The PDK used here is ASAP7 with modified .lib files: the timing, capacitance and power values were changed, while the .lef, .gds and wire RC files are unchanged. All results below are for the modified .lib, and differ from what the original PDK gives.

<file path="config.mk">
export PLATFORM = asap7
export DESIGN_NAME = gshare_bp_param
export DESIGN_NICKNAME = d
export VERILOG_FILES = /design/src/rtl/gshare_bp_param.sv
export SDC_FILE = /design/constraint.sdc
export NUM_CORES = 1
export LEC_CHECK = 0
export ABC_AREA = 1
export BUFFER_PORTS_ARGS = -buffer_cell BUFx2_ASAP7_75t_R
export CORE_AREA = 0.8 0.8 28.1 28.3
export CORNER = TC
export CTS_CLUSTER_DIAMETER = 15
export DETAILED_ROUTE_END_ITERATION = 6
export DIE_AREA = 0 0 28.9 29.1
export SYNTH_ARGS = -nofsm -noshare
export SYNTH_HDL_FRONTEND = slang
export SYNTH_SLANG_ARGS = --single-unit
export TC_NLDM_LIB_FILES = /design/modified/asap7sc7p5t_AO_RVT_TT_nldm_211120.lib /design/modified/asap7sc7p5t_INVBUF_RVT_TT_nldm_220122.lib /design/modified/asap7sc7p5t_OA_RVT_TT_nldm_211120.lib /design/modified/asap7sc7p5t_SIMPLE_RVT_TT_nldm_211120.lib /design/modified/asap7sc7p5t_SEQ_RVT_TT_nldm_220123.lib
export TNS_END_PERCENT = 100
</file>
<file path="constraint.sdc">
# times in ps, capacitances in fF
create_clock -name clk -period 945 [get_ports clk]
set_input_delay 141.75 -clock clk [delete_from_list [all_inputs] [get_ports clk]]
set_output_delay 141.75 -clock clk [all_outputs]
set_load 5 [all_outputs]
</file>
<file path="src/rtl/gshare_bp_param.sv">
`default_nettype none
// ============================================================================
//  Module   : gshare_bp_param
//  Purpose  : Parametrised gshare / bimodal branch direction predictor.
//             The PC is hashed with the global history register (GHR) to
//             index a pattern history table (PHT) of CTR_W-bit saturating
//             counters. The prediction is registered (1-cycle latency). A
//             training write in the same cycle to the same entry is bypassed
//             into the prediction. A sequential sweep initialises the PHT
//             after reset or flush. Saturating statistics counters are
//             included.
//  Ports    : clk, rst_n (async, active-low)
//             mode               0 = gshare index, 1 = bimodal index
//             flush              re-initialise PHT, GHR and statistics
//             ready              high while in RUN
//             pred_valid/pred_pc               prediction request
//             pred_out_valid/pred_taken/pred_history  registered result
//             train_valid/train_pc/train_history/train_taken/
//             train_mispredicted               resolved-branch update
//             stat_predictions/stat_mispredicts  saturating counters
//  Revision : 1.0 - initial release
// ============================================================================
module gshare_bp_param #(
    parameter int PC_W     = 7,
    parameter int HIST_W   = 7,
    parameter int IDX_W    = 7,
    parameter int CTR_W    = 2,
    parameter int CTR_INIT = 1,
    parameter int STAT_W   = 16
) (
    input  logic              clk,
    input  logic              rst_n,
    input  logic              mode,
    input  logic              flush,
    output logic              ready,
    input  logic              pred_valid,
    input  logic [PC_W-1:0]   pred_pc,
    output logic              pred_out_valid,
    output logic              pred_taken,
    output logic [HIST_W-1:0] pred_history,
    input  logic              train_valid,
    input  logic [PC_W-1:0]   train_pc,
    input  logic [HIST_W-1:0] train_history,
    input  logic              train_taken,
    input  logic              train_mispredicted,
    output logic [STAT_W-1:0] stat_predictions,
    output logic [STAT_W-1:0] stat_mispredicts
);

    localparam int               c_depth    = 1 << IDX_W;
    localparam logic [CTR_W-1:0]  c_ctr_max  = {CTR_W{1'b1}};
    localparam logic [CTR_W-1:0]  c_ctr_zero = {CTR_W{1'b0}};
    localparam logic [CTR_W-1:0]  c_ctr_one  = {{(CTR_W-1){1'b0}}, 1'b1};
    localparam logic [CTR_W-1:0]  c_ctr_init = CTR_INIT[CTR_W-1:0];
    localparam logic [IDX_W-1:0]  c_idx_last = {IDX_W{1'b1}};
    localparam logic [IDX_W-1:0]  c_idx_one  = {{(IDX_W-1){1'b0}}, 1'b1};
    localparam logic [STAT_W-1:0] c_stat_max = {STAT_W{1'b1}};
    localparam logic [STAT_W-1:0] c_stat_one = {{(STAT_W-1){1'b0}}, 1'b1};

    typedef enum logic [0:0] {
        ST_INIT = 1'b0,
        ST_RUN  = 1'b1
    } state_t;

    // ------------------------------------------------------------------
    // Storage
    // ------------------------------------------------------------------
    logic [CTR_W-1:0]  r_pht [c_depth];
    state_t            r_state;
    state_t            w_state_nxt;
    logic [IDX_W-1:0]  r_ptr;
    logic [IDX_W-1:0]  w_ptr_nxt;
    logic              w_init_wr;
    logic [HIST_W-1:0] r_ghr;
    logic              r_pred_out_valid;
    logic              r_pred_taken;
    logic [HIST_W-1:0] r_pred_history;
    logic [STAT_W-1:0] r_stat_pred;
    logic [STAT_W-1:0] r_stat_misp;

    // ------------------------------------------------------------------
    // Combinational datapath
    // ------------------------------------------------------------------
    logic              w_run;
    logic              w_pred_acc;
    logic              w_train_acc;
    logic [IDX_W-1:0]  w_pred_h;
    logic [IDX_W-1:0]  w_train_h;
    logic [IDX_W-1:0]  w_pred_idx;
    logic [IDX_W-1:0]  w_train_idx;
    logic [CTR_W-1:0]  w_train_ctr;
    logic [CTR_W-1:0]  w_train_new;
    logic [CTR_W-1:0]  w_pred_ctr;
    logic              w_bypass;
    logic              w_pred_bit;

    // PC bits above the index width do not take part in hashing.
    logic              w_unused_pc_bits;
    assign w_unused_pc_bits = ^{pred_pc, train_pc};

    assign w_run       = (r_state == ST_RUN);
    assign w_pred_acc  = w_run & pred_valid  & ~flush;
    assign w_train_acc = w_run & train_valid & ~flush;

    // History folded to index width: truncate when wider, zero-extend
    // when narrower.
    generate
        if (HIST_W >= IDX_W) begin : g_hist_trunc
            assign w_pred_h  = r_ghr[IDX_W-1:0];
            assign w_train_h = train_history[IDX_W-1:0];
        end else begin : g_hist_zext
            assign w_pred_h  = {{(IDX_W-HIST_W){1'b0}}, r_ghr};
            assign w_train_h = {{(IDX_W-HIST_W){1'b0}}, train_history};
        end
    endgenerate

    assign w_pred_idx  = mode ? pred_pc[IDX_W-1:0]
                              : (pred_pc[IDX_W-1:0] ^ w_pred_h);
    assign w_train_idx = mode ? train_pc[IDX_W-1:0]
                              : (train_pc[IDX_W-1:0] ^ w_train_h);

    assign w_train_ctr = r_pht[w_train_idx];

    always_comb begin
        w_train_new = w_train_ctr;
        if (train_taken) begin
            if (w_train_ctr != c_ctr_max) begin
                w_train_new = w_train_ctr + c_ctr_one;
            end
        end else begin
            if (w_train_ctr != c_ctr_zero) begin
                w_train_new = w_train_ctr - c_ctr_one;
            end
        end
    end

    // A training write landing on the entry being predicted this cycle is
    // forwarded so the prediction sees the post-update counter.
    assign w_bypass   = w_train_acc & (w_train_idx == w_pred_idx);
    assign w_pred_ctr = w_bypass ? w_train_new : r_pht[w_pred_idx];
    assign w_pred_bit = w_pred_ctr[CTR_W-1];

    // ------------------------------------------------------------------
    // Init / run FSM
    // ------------------------------------------------------------------
    always_ff @(posedge clk or negedge rst_n) begin
        if (!rst_n) begin
            r_state <= ST_INIT;
            r_ptr   <= '0;
        end else begin
            r_state <= w_state_nxt;
            r_ptr   <= w_ptr_nxt;
        end
    end

    always_comb begin
        w_state_nxt = r_state;
        w_ptr_nxt   = r_ptr;
        w_init_wr   = 1'b0;
        case (r_state)
            ST_INIT: begin
                w_init_wr = 1'b1;
                w_ptr_nxt = r_ptr + c_idx_one;
                if (r_ptr == c_idx_last) begin
                    w_state_nxt = ST_RUN;
                end
            end
            ST_RUN: begin
                w_state_nxt = ST_RUN;
            end
            default: begin
                w_state_nxt = ST_INIT;
                w_ptr_nxt   = '0;
            end
        endcase
        // Flush restarts the sweep from entry 0, whatever the state.
        if (flush) begin
            w_state_nxt = ST_INIT;
            w_ptr_nxt   = '0;
            w_init_wr   = 1'b0;
        end
    end

    // ------------------------------------------------------------------
    // PHT write port (one write per cycle; init sweep or training)
    // ------------------------------------------------------------------
    always_ff @(posedge clk) begin
        if (w_init_wr) begin
            r_pht[r_ptr] <= c_ctr_init;
        end else if (w_train_acc) begin
            r_pht[w_train_idx] <= w_train_new;
        end
    end

    // ------------------------------------------------------------------
    // Global history register
    // ------------------------------------------------------------------
    always_ff @(posedge clk or negedge rst_n) begin
        if (!rst_n) begin
            r_ghr <= '0;
        end else if (flush) begin
            r_ghr <= '0;
        end else if (w_train_acc && train_mispredicted) begin
            // Restore from the resolved branch's snapshot plus its outcome.
            r_ghr <= {train_history[HIST_W-2:0], train_taken};
        end else if (w_pred_acc) begin
            r_ghr <= {r_ghr[HIST_W-2:0], w_pred_bit};
        end
    end

    // ------------------------------------------------------------------
    // Registered prediction output
    // ------------------------------------------------------------------
    always_ff @(posedge clk or negedge rst_n) begin
        if (!rst_n) begin
            r_pred_out_valid <= 1'b0;
            r_pred_taken     <= 1'b0;
            r_pred_history   <= '0;
        end else begin
            r_pred_out_valid <= w_pred_acc;
            if (w_pred_acc) begin
                r_pred_taken   <= w_pred_bit;
                r_pred_history <= r_ghr;
            end
        end
    end

    // ------------------------------------------------------------------
    // Saturating statistics
    // ------------------------------------------------------------------
    always_ff @(posedge clk or negedge rst_n) begin
        if (!rst_n) begin
            r_stat_pred <= '0;
            r_stat_misp <= '0;
        end else if (flush) begin
            r_stat_pred <= '0;
            r_stat_misp <= '0;
        end else begin
            if (w_pred_acc && (r_stat_pred != c_stat_max)) begin
                r_stat_pred <= r_stat_pred + c_stat_one;
            end
            if (w_train_acc && train_mispredicted &&
                (r_stat_misp != c_stat_max)) begin
                r_stat_misp <= r_stat_misp + c_stat_one;
            end
        end
    end

    assign ready            = w_run;
    assign pred_out_valid   = r_pred_out_valid;
    assign pred_taken       = r_pred_taken;
    assign pred_history     = r_pred_history;
    assign stat_predictions = r_stat_pred;
    assign stat_mispredicts = r_stat_misp;

endmodule
`default_nettype wire

</file>
<file path="asap7_excerpts/config.mk">
# Excerpt of asap7/config.mk
# The design's config.mk overrides what is set with ?=.
export DONT_USE_CELLS          = *x1p*_ASAP7* *xp*_ASAP7*
export DONT_USE_CELLS          += SDF* ICG*
export IO_PLACER_H             ?= M4
export IO_PLACER_V             ?= M5
export MIN_ROUTING_LAYER       ?= M2
export MIN_CLK_ROUTING_LAYER   ?= M4
export MAX_ROUTING_LAYER       ?= M7
</file>
<file path="asap7_excerpts/tech.lef">
# Excerpt of asap7/lef/asap7_tech_1x_201209.lef
LAYER M2
  TYPE ROUTING ;
  DIRECTION HORIZONTAL ;
  WIDTH 0.018 ;
  PITCH 0.045 0.036 ;
END M2
LAYER M3
  TYPE ROUTING ;
  DIRECTION VERTICAL ;
  PITCH 0.036 ;
  WIDTH 0.018 ;
END M3
LAYER M4
  TYPE ROUTING ;
  DIRECTION HORIZONTAL ;
  PITCH 0.048 ;
  WIDTH 0.024 ;
END M4
LAYER M5
  TYPE ROUTING ;
  DIRECTION VERTICAL ;
  PITCH 0.048 ;
  WIDTH 0.024 ;
END M5
LAYER M6
  TYPE ROUTING ;
  DIRECTION HORIZONTAL ;
  PITCH 0.064 ;
  WIDTH 0.032 ;
END M6
LAYER M7
  TYPE ROUTING ;
  DIRECTION VERTICAL ;
  PITCH 0.064 ;
  WIDTH 0.032 ;
  TYPE ROUTING ;
  DIRECTION VERTICAL ;
END M7
# Excerpt of asap7/lef/asap7sc7p5t_28_R_1x_220121a.lef
SITE asap7sc7p5t
  CLASS CORE ;
  SIZE 0.054 BY 0.270 ;
END asap7sc7p5t
</file>
<file path="asap7_excerpts/setRC.tcl">
# Excerpt of asap7/setRC.tcl
# Resistance in kohm and capacitance in fF, per um of wire. Final timing uses extracted values instead.
set_layer_rc -layer M2 -resistance 4.62311E-02 -capacitance 1.84542E-01
set_layer_rc -layer M3 -resistance 3.63251E-02 -capacitance 1.53955E-01
set_layer_rc -layer M4 -resistance 2.03083E-02 -capacitance 1.89434E-01
set_layer_rc -layer M5 -resistance 1.93005E-02 -capacitance 1.71593E-01
set_layer_rc -layer M6 -resistance 1.18619E-02 -capacitance 1.76146E-01
set_layer_rc -layer M7 -resistance 1.25311E-02 -capacitance 1.47030E-01
set_wire_rc -signal -resistance 3.23151E-02 -capacitance 1.73323E-01
set_wire_rc -clock -resistance 5.13971E-02 -capacitance 1.44549E-01
</file>
<file path="asap7_excerpts/modified/cells.lib">
/* Modified .lib (not the original ASAP7 values) */
/* An excerpt, not the whole library; the values are the modified ones that the flow read. It holds,
   for a selection of cell families, the type with the most instances after synthesis of the first
   run. Some cells of the worst setup path after layout of the first run are included. Delay tables
   are given for some arcs of that path, cut to the rows and columns near its slews and loads.
   Further tables are examples, with their first few index points only. All files have the units and
   conditions of the first. Everything else is left out. */
/* /design/modified/asap7sc7p5t_AO_RVT_TT_nldm_211120.lib (modified) */
library (asap7sc7p5t_AO_RVT_TT_nldm_211120) {
  delay_model : table_lookup;
  capacitive_load_unit (1,ff);
  leakage_power_unit : "1pW";
  time_unit : "1ps";
  voltage_unit : "1V";
  nom_voltage : 0.7;
  lu_table_template (delay_template_7x7_x1) {
    variable_1 : input_net_transition;
    variable_2 : total_output_net_capacitance;
  }
  cell (AO21x1_ASAP7_75t_R) {
    area : 0.08748;
    leakage_power () {
      value : 124.973;
    }
    pin (Y) {
      direction : output;
      function : "(A1 * A2) + (B)";
    }
    pin (A1) {
      direction : input;
      capacitance : 0.478181;
    }
    pin (A2) {
      direction : input;
      capacitance : 0.490217;
    }
    pin (B) {
      direction : input;
      capacitance : 0.490834;
    }
  }
  cell (AOI21x1_ASAP7_75t_R) {
    area : 0.11664;
    pin (Y) {
      direction : output;
      function : "(!A1 * !B) + (!A2 * !B)";
      timing () {
        related_pin : "A2";
        timing_sense : negative_unate;
        timing_type : combinational;
        cell_rise (delay_template_7x7_x1) {
          index_1 ("40, 80, 160, 320");
          index_2 ("0.36, 0.72");
          values ( \
            "23.9817, 27.0449", \
            "30.6681, 34.765", \
            "39.9861, 45.2932", \
            "54.1286, 61.0104" \
          );
        }
      }
    }
    pin (A1) {
      direction : input;
      capacitance : 0.956767;
    }
    pin (A2) {
      direction : input;
      capacitance : 0.828429;
    }
    pin (B) {
      direction : input;
      capacitance : 0.975558;
    }
  }
}
/* /design/modified/asap7sc7p5t_INVBUF_RVT_TT_nldm_220122.lib (modified) */
library (asap7sc7p5t_INVBUF_RVT_TT_nldm_211120) {
  lu_table_template (delay_template_7x7_x1) {
    variable_1 : input_net_transition;
    variable_2 : total_output_net_capacitance;
  }
  cell (BUFx2_ASAP7_75t_R) {
    area : 0.0729;
    leakage_power () {
      value : 68.213;
    }
    pin (Y) {
      direction : output;
      function : "A";
      timing () {
        related_pin : "A";
        timing_sense : positive_unate;
        timing_type : combinational;
        cell_fall (delay_template_7x7_x1) {
          index_1 ("5, 10, 20");
          index_2 ("2.88, 5.76, 11.52");
          values ( \
            "30.34, 37.7605, 51.4068", \
            "32.7468, 40.1682, 53.8152", \
            "37.8149, 45.1419, 58.9326" \
          );
        }
      }
    }
    pin (A) {
      direction : input;
      capacitance : 0.411395;
    }
  }
  cell (INVx1_ASAP7_75t_R) {
    area : 0.04374;
    leakage_power () {
      value : 39.3923;
    }
    pin (Y) {
      direction : output;
      function : "!A";
    }
    pin (A) {
      direction : input;
      capacitance : 0.638526;
    }
  }
  cell (INVx4_ASAP7_75t_R) {
    area : 0.08748;
    pin (Y) {
      direction : output;
      function : "!A";
      timing () {
        related_pin : "A";
        timing_sense : negative_unate;
        timing_type : combinational;
        cell_rise (delay_template_7x7_x1) {
          index_1 ("40, 80");
          index_2 ("2.88, 5.76, 11.52, 23.04");
          values ( \
            "17.8073, 24.0457, 33.354, 47.7046", \
            "23.9582, 32.5082, 45.5004, 64.3291" \
          );
        }
      }
    }
    pin (A) {
      direction : input;
      capacitance : 2.40654;
    }
  }
}
/* /design/modified/asap7sc7p5t_OA_RVT_TT_nldm_211120.lib (modified) */
library (asap7sc7p5t_OA_RVT_TT_nldm_211120) {
  lu_table_template (delay_template_7x7_x1) {
    variable_1 : input_net_transition;
    variable_2 : total_output_net_capacitance;
  }
  cell (OAI21x1_ASAP7_75t_R) {
    area : 0.11664;
    leakage_power () {
      value : 113.469;
    }
    pin (Y) {
      direction : output;
      function : "(!A1 * !A2) + (!B)";
      timing () {
        related_pin : "A1";
        timing_sense : negative_unate;
        timing_type : combinational;
        cell_rise (delay_template_7x7_x1) {
          index_1 ("5, 10");
          index_2 ("0.72, 1.44, 2.88");
          values ( \
            "16.2206, 20.6948, 29.5744", \
            "18.6023, 23.1214, 32.057" \
          );
        }
      }
    }
    pin (A1) {
      direction : input;
      capacitance : 1.01228;
    }
    pin (A2) {
      direction : input;
      capacitance : 0.866772;
    }
    pin (B) {
      direction : input;
      capacitance : 1.13813;
    }
  }
}
/* /design/modified/asap7sc7p5t_SIMPLE_RVT_TT_nldm_211120.lib (modified) */
library (asap7sc7p5t_SIMPLE_RVT_TT_nldm_211120) {
  lu_table_template (delay_template_7x7_x1) {
    variable_1 : input_net_transition;
    variable_2 : total_output_net_capacitance;
  }
  power_lut_template (power_template_7x7_x1) {
    variable_1 : input_transition_time;
    variable_2 : total_output_net_capacitance;
  }
  cell (AND2x2_ASAP7_75t_R) {
    area : 0.08748;
    leakage_power () {
      value : 83.8802;
    }
    pin (Y) {
      direction : output;
      function : "(A * B)";
      internal_power () {
        related_pin : "B";
        rise_power (power_template_7x7_x1) {
          index_1 ("5, 10");
          index_2 ("1.44, 2.88");
          values ( \
            "0.18035, 0.188515", \
            "0.176866, 0.184942" \
          );
        }
      }
    }
    pin (A) {
      direction : input;
      capacitance : 0.492993;
    }
    pin (B) {
      direction : input;
      capacitance : 0.536848;
    }
  }
  cell (AND3x1_ASAP7_75t_R) {
    area : 0.08748;
    pin (Y) {
      direction : output;
      function : "(A * B * C)";
      timing () {
        related_pin : "A";
        timing_sense : positive_unate;
        timing_type : combinational;
        cell_rise (delay_template_7x7_x1) {
          index_1 ("10, 20, 40");
          index_2 ("0.72, 1.44");
          values ( \
            "27.3748, 31.8939", \
            "30.7568, 35.1459", \
            "36.5068, 41.0278" \
          );
        }
      }
    }
    pin (A) {
      direction : input;
      capacitance : 0.60155;
    }
    pin (B) {
      direction : input;
      capacitance : 0.564075;
    }
    pin (C) {
      direction : input;
      capacitance : 0.563336;
    }
  }
  cell (NAND2x1_ASAP7_75t_R) {
    area : 0.08748;
    leakage_power () {
      value : 46.5301;
    }
    pin (Y) {
      direction : output;
      function : "(!A) + (!B)";
      timing () {
        related_pin : "B";
        timing_sense : negative_unate;
        timing_type : combinational;
        cell_rise (delay_template_7x7_x1) {
          index_1 ("10, 20, 40, 80");
          index_2 ("0.72, 1.44, 2.88");
          values ( \
            "15.7511, 20.4113, 29.5156", \
            "20.628, 26.0088, 35.1098", \
            "27.5526, 34.8941, 46.3236", \
            "37.4367, 47.5796, 63.0633" \
          );
        }
      }
    }
    pin (A) {
      direction : input;
      capacitance : 0.841656;
    }
    pin (B) {
      direction : input;
      capacitance : 0.841781;
    }
  }
  cell (NOR2x1_ASAP7_75t_R) {
    area : 0.08748;
    leakage_power () {
      value : 60.7265;
    }
    pin (Y) {
      direction : output;
      function : "(!A * !B)";
      internal_power () {
        related_pin : "B";
        rise_power (power_template_7x7_x1) {
          index_1 ("5, 10");
          index_2 ("0.72, 1.44, 2.88");
          values ( \
            "0.262293, 0.267434, 0.271127", \
            "0.253977, 0.261887, 0.264081" \
          );
        }
      }
    }
    pin (A) {
      direction : input;
      capacitance : 0.841142;
    }
    pin (B) {
      direction : input;
      capacitance : 0.854431;
    }
  }
  cell (NOR3x1_ASAP7_75t_R) {
    area : 0.16038;
    pin (Y) {
      direction : output;
      function : "(!A * !B * !C)";
      timing () {
        related_pin : "A";
        timing_sense : negative_unate;
        timing_type : combinational;
        cell_fall (delay_template_7x7_x1) {
          index_1 ("20, 40, 80, 160");
          index_2 ("0.72, 1.44, 2.88, 5.76");
          values ( \
            "15.6858, 19.3372, 25.3252, 36.6947", \
            "20.4232, 25.2511, 33.0152, 45.0742", \
            "27.0991, 33.5875, 43.9525, 60.1195", \
            "36.5825, 45.2808, 59.439, 81.6476" \
          );
        }
      }
    }
    pin (A) {
      direction : input;
      capacitance : 1.10531;
    }
    pin (B) {
      direction : input;
      capacitance : 1.0737;
    }
    pin (C) {
      direction : input;
      capacitance : 1.03757;
    }
  }
  cell (OR3x1_ASAP7_75t_R) {
    area : 0.08748;
    leakage_power () {
      value : 110.641;
    }
    pin (Y) {
      direction : output;
      function : "(A) + (B) + (C)";
      timing () {
        related_pin : "A";
        timing_sense : positive_unate;
        timing_type : combinational;
        cell_rise (delay_template_7x7_x1) {
          index_1 ("5, 10, 20");
          index_2 ("0.72, 1.44");
          values ( \
            "23.1502, 28.4751", \
            "26.0659, 31.3807", \
            "31.0684, 36.3961" \
          );
        }
      }
    }
    pin (A) {
      direction : input;
      capacitance : 0.526443;
    }
    pin (B) {
      direction : input;
      capacitance : 0.492225;
    }
    pin (C) {
      direction : input;
      capacitance : 0.49248;
    }
  }
  cell (TIEHIx1_ASAP7_75t_R) {
    area : 0.04374;
    leakage_power () {
      value : 0.543636;
    }
    pin (H) {
      direction : output;
      function : "1";
    }
  }
  cell (XOR2x2_ASAP7_75t_R) {
    area : 0.16038;
    leakage_power () {
      value : 201.008;
    }
    pin (Y) {
      direction : output;
      function : "(A * !B) + (!A * B)";
      timing () {
        related_pin : "A";
        timing_sense : positive_unate;
        timing_type : combinational;
        when : "!B";
        cell_rise (delay_template_7x7_x1) {
          index_1 ("5, 10");
          index_2 ("1.44, 2.88");
          values ( \
            "37.4037, 43.7472", \
            "39.3624, 45.7016" \
          );
        }
      }
    }
    pin (A) {
      direction : input;
      capacitance : 0.79192;
    }
    pin (B) {
      direction : input;
      capacitance : 0.835947;
    }
  }
}
/* /design/modified/asap7sc7p5t_SEQ_RVT_TT_nldm_220123.lib (modified) */
library (asap7sc7p5t_SEQ_RVT_TT_nldm_220123) {
  lu_table_template (delay_template_7x7) {
    variable_1 : input_net_transition;
    variable_2 : total_output_net_capacitance;
  }
  power_lut_template (passive_power_template_7x1) {
    variable_1 : input_transition_time;
  }
  cell (DFFHQNx1_ASAP7_75t_R) {
    area : 0.2916;
    leakage_power () {
      value : 186.087;
    }
    pin (QN) {
      direction : output;
      function : "IQN";
      timing () {
        related_pin : "CLK";
        timing_sense : non_unate;
        timing_type : rising_edge;
        cell_rise (delay_template_7x7) {
          index_1 ("5, 10");
          index_2 ("0.72, 1.44");
          values ( \
            "46.4167, 51.2409", \
            "48.1252, 52.9548" \
          );
        }
      }
    }
    pin (CLK) {
      direction : input;
      capacitance : 0.469989;
      internal_power () {
        when : "(!D * !QN)";
        fall_power (passive_power_template_7x1) {
          index_1 ("5, 10");
          values ( \
            "0.619744, 0.616037" \
          );
        }
      }
    }
    pin (D) {
      direction : input;
      capacitance : 0.553234;
    }
    ff (IQN,IQNN) {
      clocked_on : "CLK";
      next_state : "!D";
    }
  }
}
</file>
# results with the modified .lib
Yosys cells after proc, flatten, opt, wreduce, memory -nomap -nowiden
Memories as Yosys holds them, arrays and structs flattened.
Cells that the tools add are included.

storage, ports and cells
  RAM bits = 256
  input bits = 29
  register bits = 56
  output and inout port bits = 42
  memories kept = 1
  logic and storage cells = 65
  latch bits = 0
  memory bits (read-only) = 0

memories
  name   depth  width  rd ports  clocked after memory_dff  wr ports  line  RTL
  r_pht  128    2      2         0                         1         68    logic [CTR_W-1:0] r_pht [c_depth];

operators by class
  bitwise gates (word level) = 9
  multipliers = 0
  shift operators = 0
  divide/modulo/power cells = 0
  add/subtract/negate cells = 5
  mux-type cells = 28
  reductions and logical operators = 8
  equal/unequal tests = 6
  order comparisons = 0

operators by type and width
  cell                   count
  $mux 16                4
  $mux 7                 8
  $add 16x1->16 const B  2
  $ne 16x16->1 const B   2
  $xor 7x7->7            2
  $mux 1                 10
  $mux 2                 5
  $add 7x1->7 const B    1
  $eq 7x7->1             1
  $eq 7x7->1 const B     1
  $reduce_bool 2->1      3
  $and 1x1->1            5
  $ne 2x2->1 const B     2
  $logic_and 1x1->1      3
  $reduce_bool 3->1      1
  $add 2x1->2 const B    1
  $not 1->1              2
  $pmux 1 s2             1
  $reduce_or 2->1        1
  $sub 2x1->2 const B    1

Depth between registers and ports, before layout
Gate-level depths: netlist of the first run.
An unclocked memory read counts as a cell.

  word-level depth = 10
  depth in mapped cells = 20
  mapped depth without buffers = 16

Worst setup path before layout of the first run
Ideal clock, no wire load.

  path kind = input -> register
  from = input port mode
  to = memory r_pht[24][0]
  library setup time = 20.8 ps
  arrival = 699.9 ps
  path slack = 224.4 ps
  buffers on the path = 6
  required time = 924.2 ps
  stages = 20
  cells stage by stage = BUFx6f > INVx4 > AOI21x1 > BUFx3 > NOR2x2 > BUFx6f > BUFx4f > NOR2x1 > NOR3x1 > OAI21x1 > AOI21x1 > NOR3x1 > NOR3x1 > NOR3x1 > NOR2x1 > NAND2x1 > AOI211x1 > BUFx3 > BUFx6f > AOI21x1

between the ends
  longest elaborated chain between the ends = 6
  elaborated cells on any way between the ends = 11
  those cells by class = add/sub (2); eq/ne (1); mux (6); reduce/logical (1); memory (1)

RTL lines
  what                                 line      RTL
  from (decl)                          33        input logic mode,
  $mux 7 *                             119       assign w_train_idx = mode ? train_pc[IDX_W-1:0]
  $mem_v2 128x2                        n/a
  $sub 2x1->2 (tied with other cells)  132       w_train_new = w_train_ctr - c_ctr_one;
  $mux 2, on equally long branches     131, 127
  $mux 2                               126       if (train_taken) begin
  $mux 2 (no line)                     n/a
  to (decl)                            68

Mark *: on every way between the ends. The rest lies on a longest branch, timed or not.

Worst setup path after layout of the first run
  from = input port mode
  to = memory r_pht[93][0]

The elaborated chain is that of the path after synthesis.

Cells and area after synthesis of the first run, for the excerpt's cell types
cells by type
  cell type                      count  area of all instances (um^2)
  NOR2x1                         445    38.929
  NOR3x1                         279    44.746
  INVx1                          279    12.203
  DFFHQNx1                       256    74.650
  AND2x2                         239    20.908
  AO21x1                         186    16.271
  AOI21x1                        182    21.228
  BUFx2                          74     5.395
  NAND2x1                        34     2.974
  OAI21x1                        31     3.616
  AND3x1                         27     2.362
  XOR2x2                         21     3.368
  OR3x1                          6      0.525
  INVx4                          1      0.087
  TIEHIx1                        1      0.044
  types not in the excerpt (20)  239    46.583
  total                          2300   293.889

Worst setup path after layout of the first run, arc by arc
With extracted wires. A load is pins plus wire; the timer also models wire resistance, so a delay can differ from the table's value at that load.

start of the path
  path kind = input -> register
  input arrival = 141.8 ps

arcs
  cell type  pins     edge in and out  wire delay to the input (ps)  input slew (ps)  fanout  load capacitance (fF)  cell delay (ps)
  BUFx2      A to Y   fall to fall     0.0                           0.1              8       9.77                   44.1
  INVx4      A to Y   fall to rise     1.7                           55.9             10      7.63                   30.3
  AND3x1     A to Y   rise to rise     1.4                           38.3             1       0.89                   37.1
  NOR2x1     B to Y   rise to fall     0.0                           17.4             3       5.67                   32.8
  INVx4      A to Y   fall to rise     1.7                           57.8             16      20.64                  42.5
  BUFx6f     A to Y   rise to rise     12.4                          88.4             17      21.30                  59.9
  AOI211x1   C to Y   rise to fall     13.1                          69.5             1       1.23                   35.9
  NOR3x1     A to Y   fall to rise     0.1                           76.6             1       1.15                   27.7
  NOR3x1     A to Y   rise to fall     0.1                           40.4             1       3.03                   33.5
  NOR3x1     A to Y   fall to rise     0.9                           69.9             1       2.03                   33.8
  NOR3x1     A to Y   rise to fall     0.4                           49.8             1       1.28                   26.1
  NOR3x1     A to Y   fall to rise     0.1                           35.8             2       2.16                   27.7
  NOR2x1     B to Y   rise to fall     0.2                           37.9             3       2.93                   30.7
  NAND2x1    B to Y   fall to rise     0.2                           36.3             1       0.75                   26.6
  AOI211x1   A1 to Y  rise to fall     0.1                           31.0             2       2.05                   43.1
  BUFx6f     A to Y   fall to fall     0.1                           64.2             65      69.25                  89.3
  AOI21x1    A2 to Y  fall to rise     22.9                          150.6            1       0.70                   43.8

end of the path
  arrival = 862.1 ps
  required time = 1051.9 ps
  path slack = 189.8 ps

# results with the modified .lib
==> results of run 1 <==
[through the flow]
stage | total power [mW] | cell area, µm² | hold WS (ps)
after floorplan | 0.560 | 296 | 61.8
after global placement | 0.584 | 301 | 64.2
after detailed placement | 0.585 | 301 | 64.5
after CTS | 1.06 | 311 | 64.1
after global routing | 1.08 | 311 | 66.1
final | 1.06 | 311 | 63.5
[layer usage]
layer	routed length (µm)	vias to the layer above
M1	-	7496
M2	2750	10997
M3	3380	843
M4	428	127
M5	151	2
M6	0	2
M7	0	-
[worst reg2reg max path, stage by stage, from the launching register on]
cell	delay [ps]
DFFASRHQNx1	62
NOR2x1	19
XNOR2x2	123
INVx2	158
AOI211x1	89
NOR3x1	41
NOR3x1	38
NOR3x1	35
NOR3x1	27
NOR3x1	25
NOR3x1	35
NOR3x1	35
AOI21x1	28
[synth_stat cells, types with 13 or more instances]
master,n,area share [%]
INVx1,279,4.2
AOI21x1,182,7.2
OA21x2,13,0.45
BUFx3,28,0.83
AND3x1,27,0.80
NOR3x1,279,15
XOR2x2,21,1.1
DFFHQNx1,256,25
NOR2x1,445,13
BUFx4f,18,0.71
NAND2x1,34,1.0
DFFASRHQNx1,56,7.2
BUFx2,74,1.8
AO21x1,186,5.5
OAI21x1,31,1.2
AND2x2,239,7.1
AOI211x1,81,4.8
[sequential cells by signal (all words and copies together) (netlist names)]
register and cells:
r_pht 256, r_ghr 7, pred_history 7, stat_predictions 16
pred_taken 1, stat_mispredicts 16, pred_out_valid 1, r_ptr 7
ready 1
[final timing paths]
kind / end / slack (ps) / depth (start not counted) / startpoint
setup / recovery: r_pht[93][0] / 190 / 17 / mode
hold / removal: pred_taken / 64 / 1 / pred_taken
setup reg to reg: pred_taken / 211 / 12 / r_ghr[1]
hold reg to reg: pred_taken / 64 / 1 / pred_taken
max in group asynchronous: pred_out_valid / 797 / 2 / rst_n
min in group asynchronous: stat_predictions[3] / 74 / 2 / rst_n
[power by group]
part | internal, mW | total [mW] | switching [mW]
Sequential | 0.398 | 0.402 | 0.00337
Clock | 0.345 | 0.492 | 0.147
Combinational | 0.0681 | 0.168 | 0.0999
[logic make-up after synthesis]
kind of cell | count (synthesis) | share of synthesized area, %
simple gates | 1038 | 37.9
flops | 312 | 32.6
compound gates | 511 | 20.1
other cells | 1 | 0.0149
buf+inv | 415 | 8.14
xor+xnor | 23 | 1.26
[final cells by class]
cell class / count / share of cell area, %
Clock buffer: 34 / 2.92
Inverter: 283 / 4.03
Tap cell: 253 / 2.37
Clock inverter: 9 / 0.272
Timing Repair Buffer: 105 / 2.92
Tie cell: 56 / 0.787
Sequential cell: 312 / 30.8
Multi-Input combinational cell: 1572 / 55.9
==> impl_metrics.csv, run 1 <==
group,metric,value,unit
synth,yosys_warnings,1,
floorplanning,die_y,29.1,µm
floorplanning,fp.dieW,28.9,µm
sta,tns,0,ps
synth,synth_flop_cell,"DFFHQNx1",
routing,drt_wl_total,6710,µm
floorplanning,die-area,841,µm²
sta,hold_violations,0,
worst_setup_path,crit_top_cell,"NOR3x1",
sta,drv_slew,0,
grt,grt_pass1_wl,10100,µm
placed_design,dp_hpwl,4250,µm
placed_design,place_inst,2581,
synth,synthArstFlopShare,17.9,%
floorplanning,row_count,101,
grt,grt_util_m2,23.0,%
sta,clock_skew,11.8,ps
worst_setup_path,cp_cell_sequence,"BUFx2, INVx4, AND3x1, NOR2x1, INVx4, BUFx6f, AOI211x1, NOR3x1, NOR3x1, NOR3x1, NOR3x1, NOR3x1, NOR2x1, NAND2x1, AOI211x1, BUFx6f, AOI21x1",
final_layout,antennaDiodeCount,0,
routing,initialDrtViolationCount,275,
placed_design,dp_slack,80.3,ps
sta,fin_ws,190,ps
sta,setup_viol,0,
final_layout,multiInputGateArea,174,µm²
final_layout,register_area,95.9,µm²
power,p_leak,188,nW
grt,grt_pass1_vias,17997,
worst_setup_path,start_kind,"input port",
grt,grt_max_degree,66,
routing,via_per_inst,7.42,
worst_setup_path,path_max_fanout,65,
final_layout,drive_above_1_share,18.4,%
placed_design,gp_congestion,0.558,
cts,clock_latency,133,ps
cts,cts-buffers-inserted,24,
sta,rsz0062_at_grt,"no",
cts,post-cts-setup-buffer-count,0,
worst_setup_path,arrival,862,ps
synth,synth_cell_types,35,
cts,cts_hold_buf,0,
floorplanning,start_util,39.5,%
hold_path,hold_path_class,"reg -> reg",
final_layout,layout.nets,2383,
sta,slew_headroom,16.7,%
routing,drc,0,
grt,grtUsageTotal,9.54,%
cts,cts_buffer_depth,3,
synth,synth_area,294,µm²
cts,cts_tree,"built",
grt,grt.m4_usage,1.54,%
cts,path_clk_slew,20,ps
worst_setup_path,crit_required,1052,ps
sta,fin_crit_sh,79.9,%
worst_setup_path,slowest_delay,89,ps
sta,tightestPinTransition,267,ps
placed_design,io_buffers,70,
power,ir_drop,2090,µV
worst_setup_path,cp_top_family,"simple AND/OR/NAND/NOR gates",
cts,clockRootBuffer,"BUFx8",
worst_setup_path,crit_path_end_kind,"flip-flop",
power,p_per_area,3410,mW/mm²
worst_setup_path,crit_buf_inv,5,
floorplanning,core,744,µm²
routing,drt_first_pass_iters,4,
routing,wire_per_inst,2.56,µm
final_layout,instances_no_fill,2624,
sta,timing.final.crit_period,755,ps
final_layout,area_delta_synth_final,5.93,%
routing,antenna_left,0,
final_layout,layout_commonest_cell,"NOR2x1",
status,status,"complete, no violations",
synth,seq_area_frac_synth,32.6,%
worst_setup_path,critical_path_class,"in -> reg",
cts,cts_sinks,312,
cts,cts_max_level,1,
final_layout,mostFrequentLayoutCells,"445 x NOR2x1, 279 x NOR3x1, 277 x INVx1",
worst_setup_path,slowest_stage,"BUFx6f",
grt,overflow,0,
grt,grtUsagem3,20.2,%
cts,cts-resized-gates,0,
sta,fmax,1320,MHz
final_layout,nFillCells,3647,
synth,synthCells,2300,
grt,grt.busiest_layer,"M2",
routing,via_count,19467,
floorplanning,io_pins,71,
final_layout,final_util,41.9,%
synth,syn_area_per_cell,0.128,µm²
synth,synth-seq-cells,312,
run,maxCapViolCount,0,
Power figures use the tool's default switching activity.
==> run 2, diff against run 1 <==
==> constraint.sdc (replaced) <==
# times in ps, capacitances in fF
create_clock -name clk -period 730 [get_ports clk]
set_input_delay 109.5 -clock clk [delete_from_list [all_inputs] [get_ports clk]]
set_output_delay 109.5 -clock clk [all_outputs]
set_load 5 [all_outputs]
# results with the modified .lib
==> impl_metrics.csv, run 2 (same netlist as run 1, synthesis figures left out) <==
group,metric,value,unit
floorplanning,core,744,µm²
final_layout,area_delta_synth_final,8.47,%
grt,grtUsageTotal,9.70,%
routing,wl_m2,2760,µm
status,status,"complete, no violations",
sta,fin_crit_sh,86.4,%
sta,timing.final.crit_period,630,ps
routing,via_count,19899,
floorplanning,die-area,841,µm²
routing,wire_per_inst,2.53,µm
power,total_power,1.32,mW
power,switching_share,24.2,%
placed_design,place_inst,2660,
power,ir_drop,4160,µV
worst_setup_path,slowest_delay,61,ps
sta,drv_slew,0,
final_layout,layout_commonest_cell,"NOR2x1",
worst_setup_path,r2r_cells,11,
floorplanning,fp.dieW,28.9,µm
sta,tightestPinTransition,182,ps
worst_setup_path,endpoint,"r_pht[25][1]",
worst_setup_path,reg2reg_slack,106,ps
cts,cts-buffers-inserted,23,
routing,drt_wl_total,6840,µm
worst_setup_path,path_max_fanout,53,
routing,drc,0,
cts,clock_latency,129,ps
final_layout,top_register,"r_pht",
placed_design,dp_hpwl,4780,µm
sta,setup_viol,0,
cts,cts_max_level,1,
sta,tns,0,ps
worst_setup_path,critical_path_class,"in -> reg",
routing,initialDrtViolationCount,242,
floorplanning,io_pins,71,
cts,cts_tree,"built",
run,maxCapViolCount,0,
placed_design,gp_congestion,0.576,
power,internal_power,0.999,mW
final_layout,largest_register_ffs,256,
sta,hold_violations,0,
worst_setup_path,worst_r2r_endpoint,"stat_mispredicts[8]",
sta,fmax,1590,MHz
power,p_clk_share,42.3,%
cts,clockRootBuffer,"BUFx8",
cts,path_clk_slew,20,ps
cts,cts_hold_buf,0,
worst_setup_path,worstReg2RegStart,"ready",
sta,slew_headroom,43.2,%
floorplanning,die_y,29.1,µm
grt,grt_pass1_wl,10300,µm
routing,wl_m4,512,µm
sta,whs,8.28,ps
routing,drt_first_pass_iters,4,
routing,dr_wl_m3,3390,µm
final_layout,register_area,95.9,µm²
power,p_per_area,4140,mW/mm²
grt,overflow,0,
power,p_seq_share,39.5,%
routing,antenna_left,0,
floorplanning,start_util,39.5,%
cts,cts_sinks,312,
worst_setup_path,slowest_stage,"AO21x1",
grt,grt_max_degree,54,
cts,post-cts-setup-buffer-count,0,
worst_setup_path,crit_top_cell,"NOR3x1",
floorplanning,row_count,101,
worst_setup_path,crit_path_end_kind,"flip-flop",
worst_setup_path,cp_cell_sequence,"BUFx2, INVx4, AOI21x1, NOR2x2, BUFx3, BUFx6f, NOR2x1, NOR3x1, NOR3x1, NOR3x1, NOR3x1, NOR3x1, NOR3x1, BUFx3, NOR3x1, NOR2x1, NOR3x1, BUFx6f, AO21x1",
power,p_sw,0.320,mW
worst_setup_path,arrival,746,ps
final_layout,nFillCells,3696,
routing,via_per_inst,7.37,
final_layout,layout.nets,2461,
final_layout,final_util,42.9,%
final_layout,mostFrequentLayoutCells,"445 x NOR2x1, 279 x NOR3x1, 277 x INVx1",
cts,cts_buffer_depth,3,
sta,clock_skew,10.4,ps
worst_setup_path,crit_required,845,ps
hold_path,hold_path_class,"in -> async",
worst_setup_path,cp-startpoint,"mode",
power,p_comb_share,18.2,%
final_layout,multiInputGateArea,174,µm²
grt,grt_pass1_vias,18350,
worst_setup_path,start_kind,"input port",
cts,cts-resized-gates,0,
final_layout,instances_no_fill,2700,
sta,rsz0062_at_grt,"no",
final_layout,antennaDiodeCount,0,
final_layout,drive_above_1_share,20.9,%
power,p_leak,195,nW
placed_design,io_buffers,70,
[run 2: cell type report]
cell class | instances | share of cell area, %
Clock buffer | 32 | 2.44
Clock inverter | 8 | 0.160
Inverter | 283 | 3.93
Multi-Input combinational cell | 1572 | 54.6
Sequential cell | 312 | 30.1
Tap cell | 253 | 2.31
Tie cell | 56 | 0.768
Timing Repair Buffer | 184 | 5.72
[run 2: worst min path at each step]
stage / startpoint / endpoint / slack [ps]
detailed placement: stat_mispredicts[15] / stat_mispredicts[15] / 66
finish: rst_n / stat_mispredicts[3] / 8
CTS: rst_n / stat_mispredicts[3] / 5
global route: rst_n / stat_mispredicts[4] / 5
floorplan: pred_taken / pred_taken / 62
global placement: pred_taken / pred_taken / 64
[run 2: power groups by stage]
stage	clock network, mW	logic (mW)	registers [mW]
floorplan	0	0.185	0.540
global placement	0	0.239	0.540
detailed placement	0	0.239	0.540
CTS	0.563	0.240	0.520
global route	0.578	0.250	0.520
finish	0.558	0.240	0.520
[run 2: per-stage QoR]
step                worst slack (ps)  cell area (µm²)
floorplan                       41.6              296
global placement               -6.96              311
detailed placement             -13.6              311
CTS                              109              319
global route                    79.6              319
finish                          99.5              319
[run 2: routing by layer]
metal	vias up	GRT usage [%]	share of wire, %
M4	132	1.77	7.5
M3	873	20.2	50
M6	0	0	0
M5	0	1.71	2.7
M2	11244	23.3	40
M1	7650	-	-
M7	-	0	0
[run 2: critical path, delay by kind of cell]
family,cells,cell delay [ps]
AO/OA/AOI/OAI,2,97
buffers and inverters,6,234
AND/OR/NAND/NOR,11,273
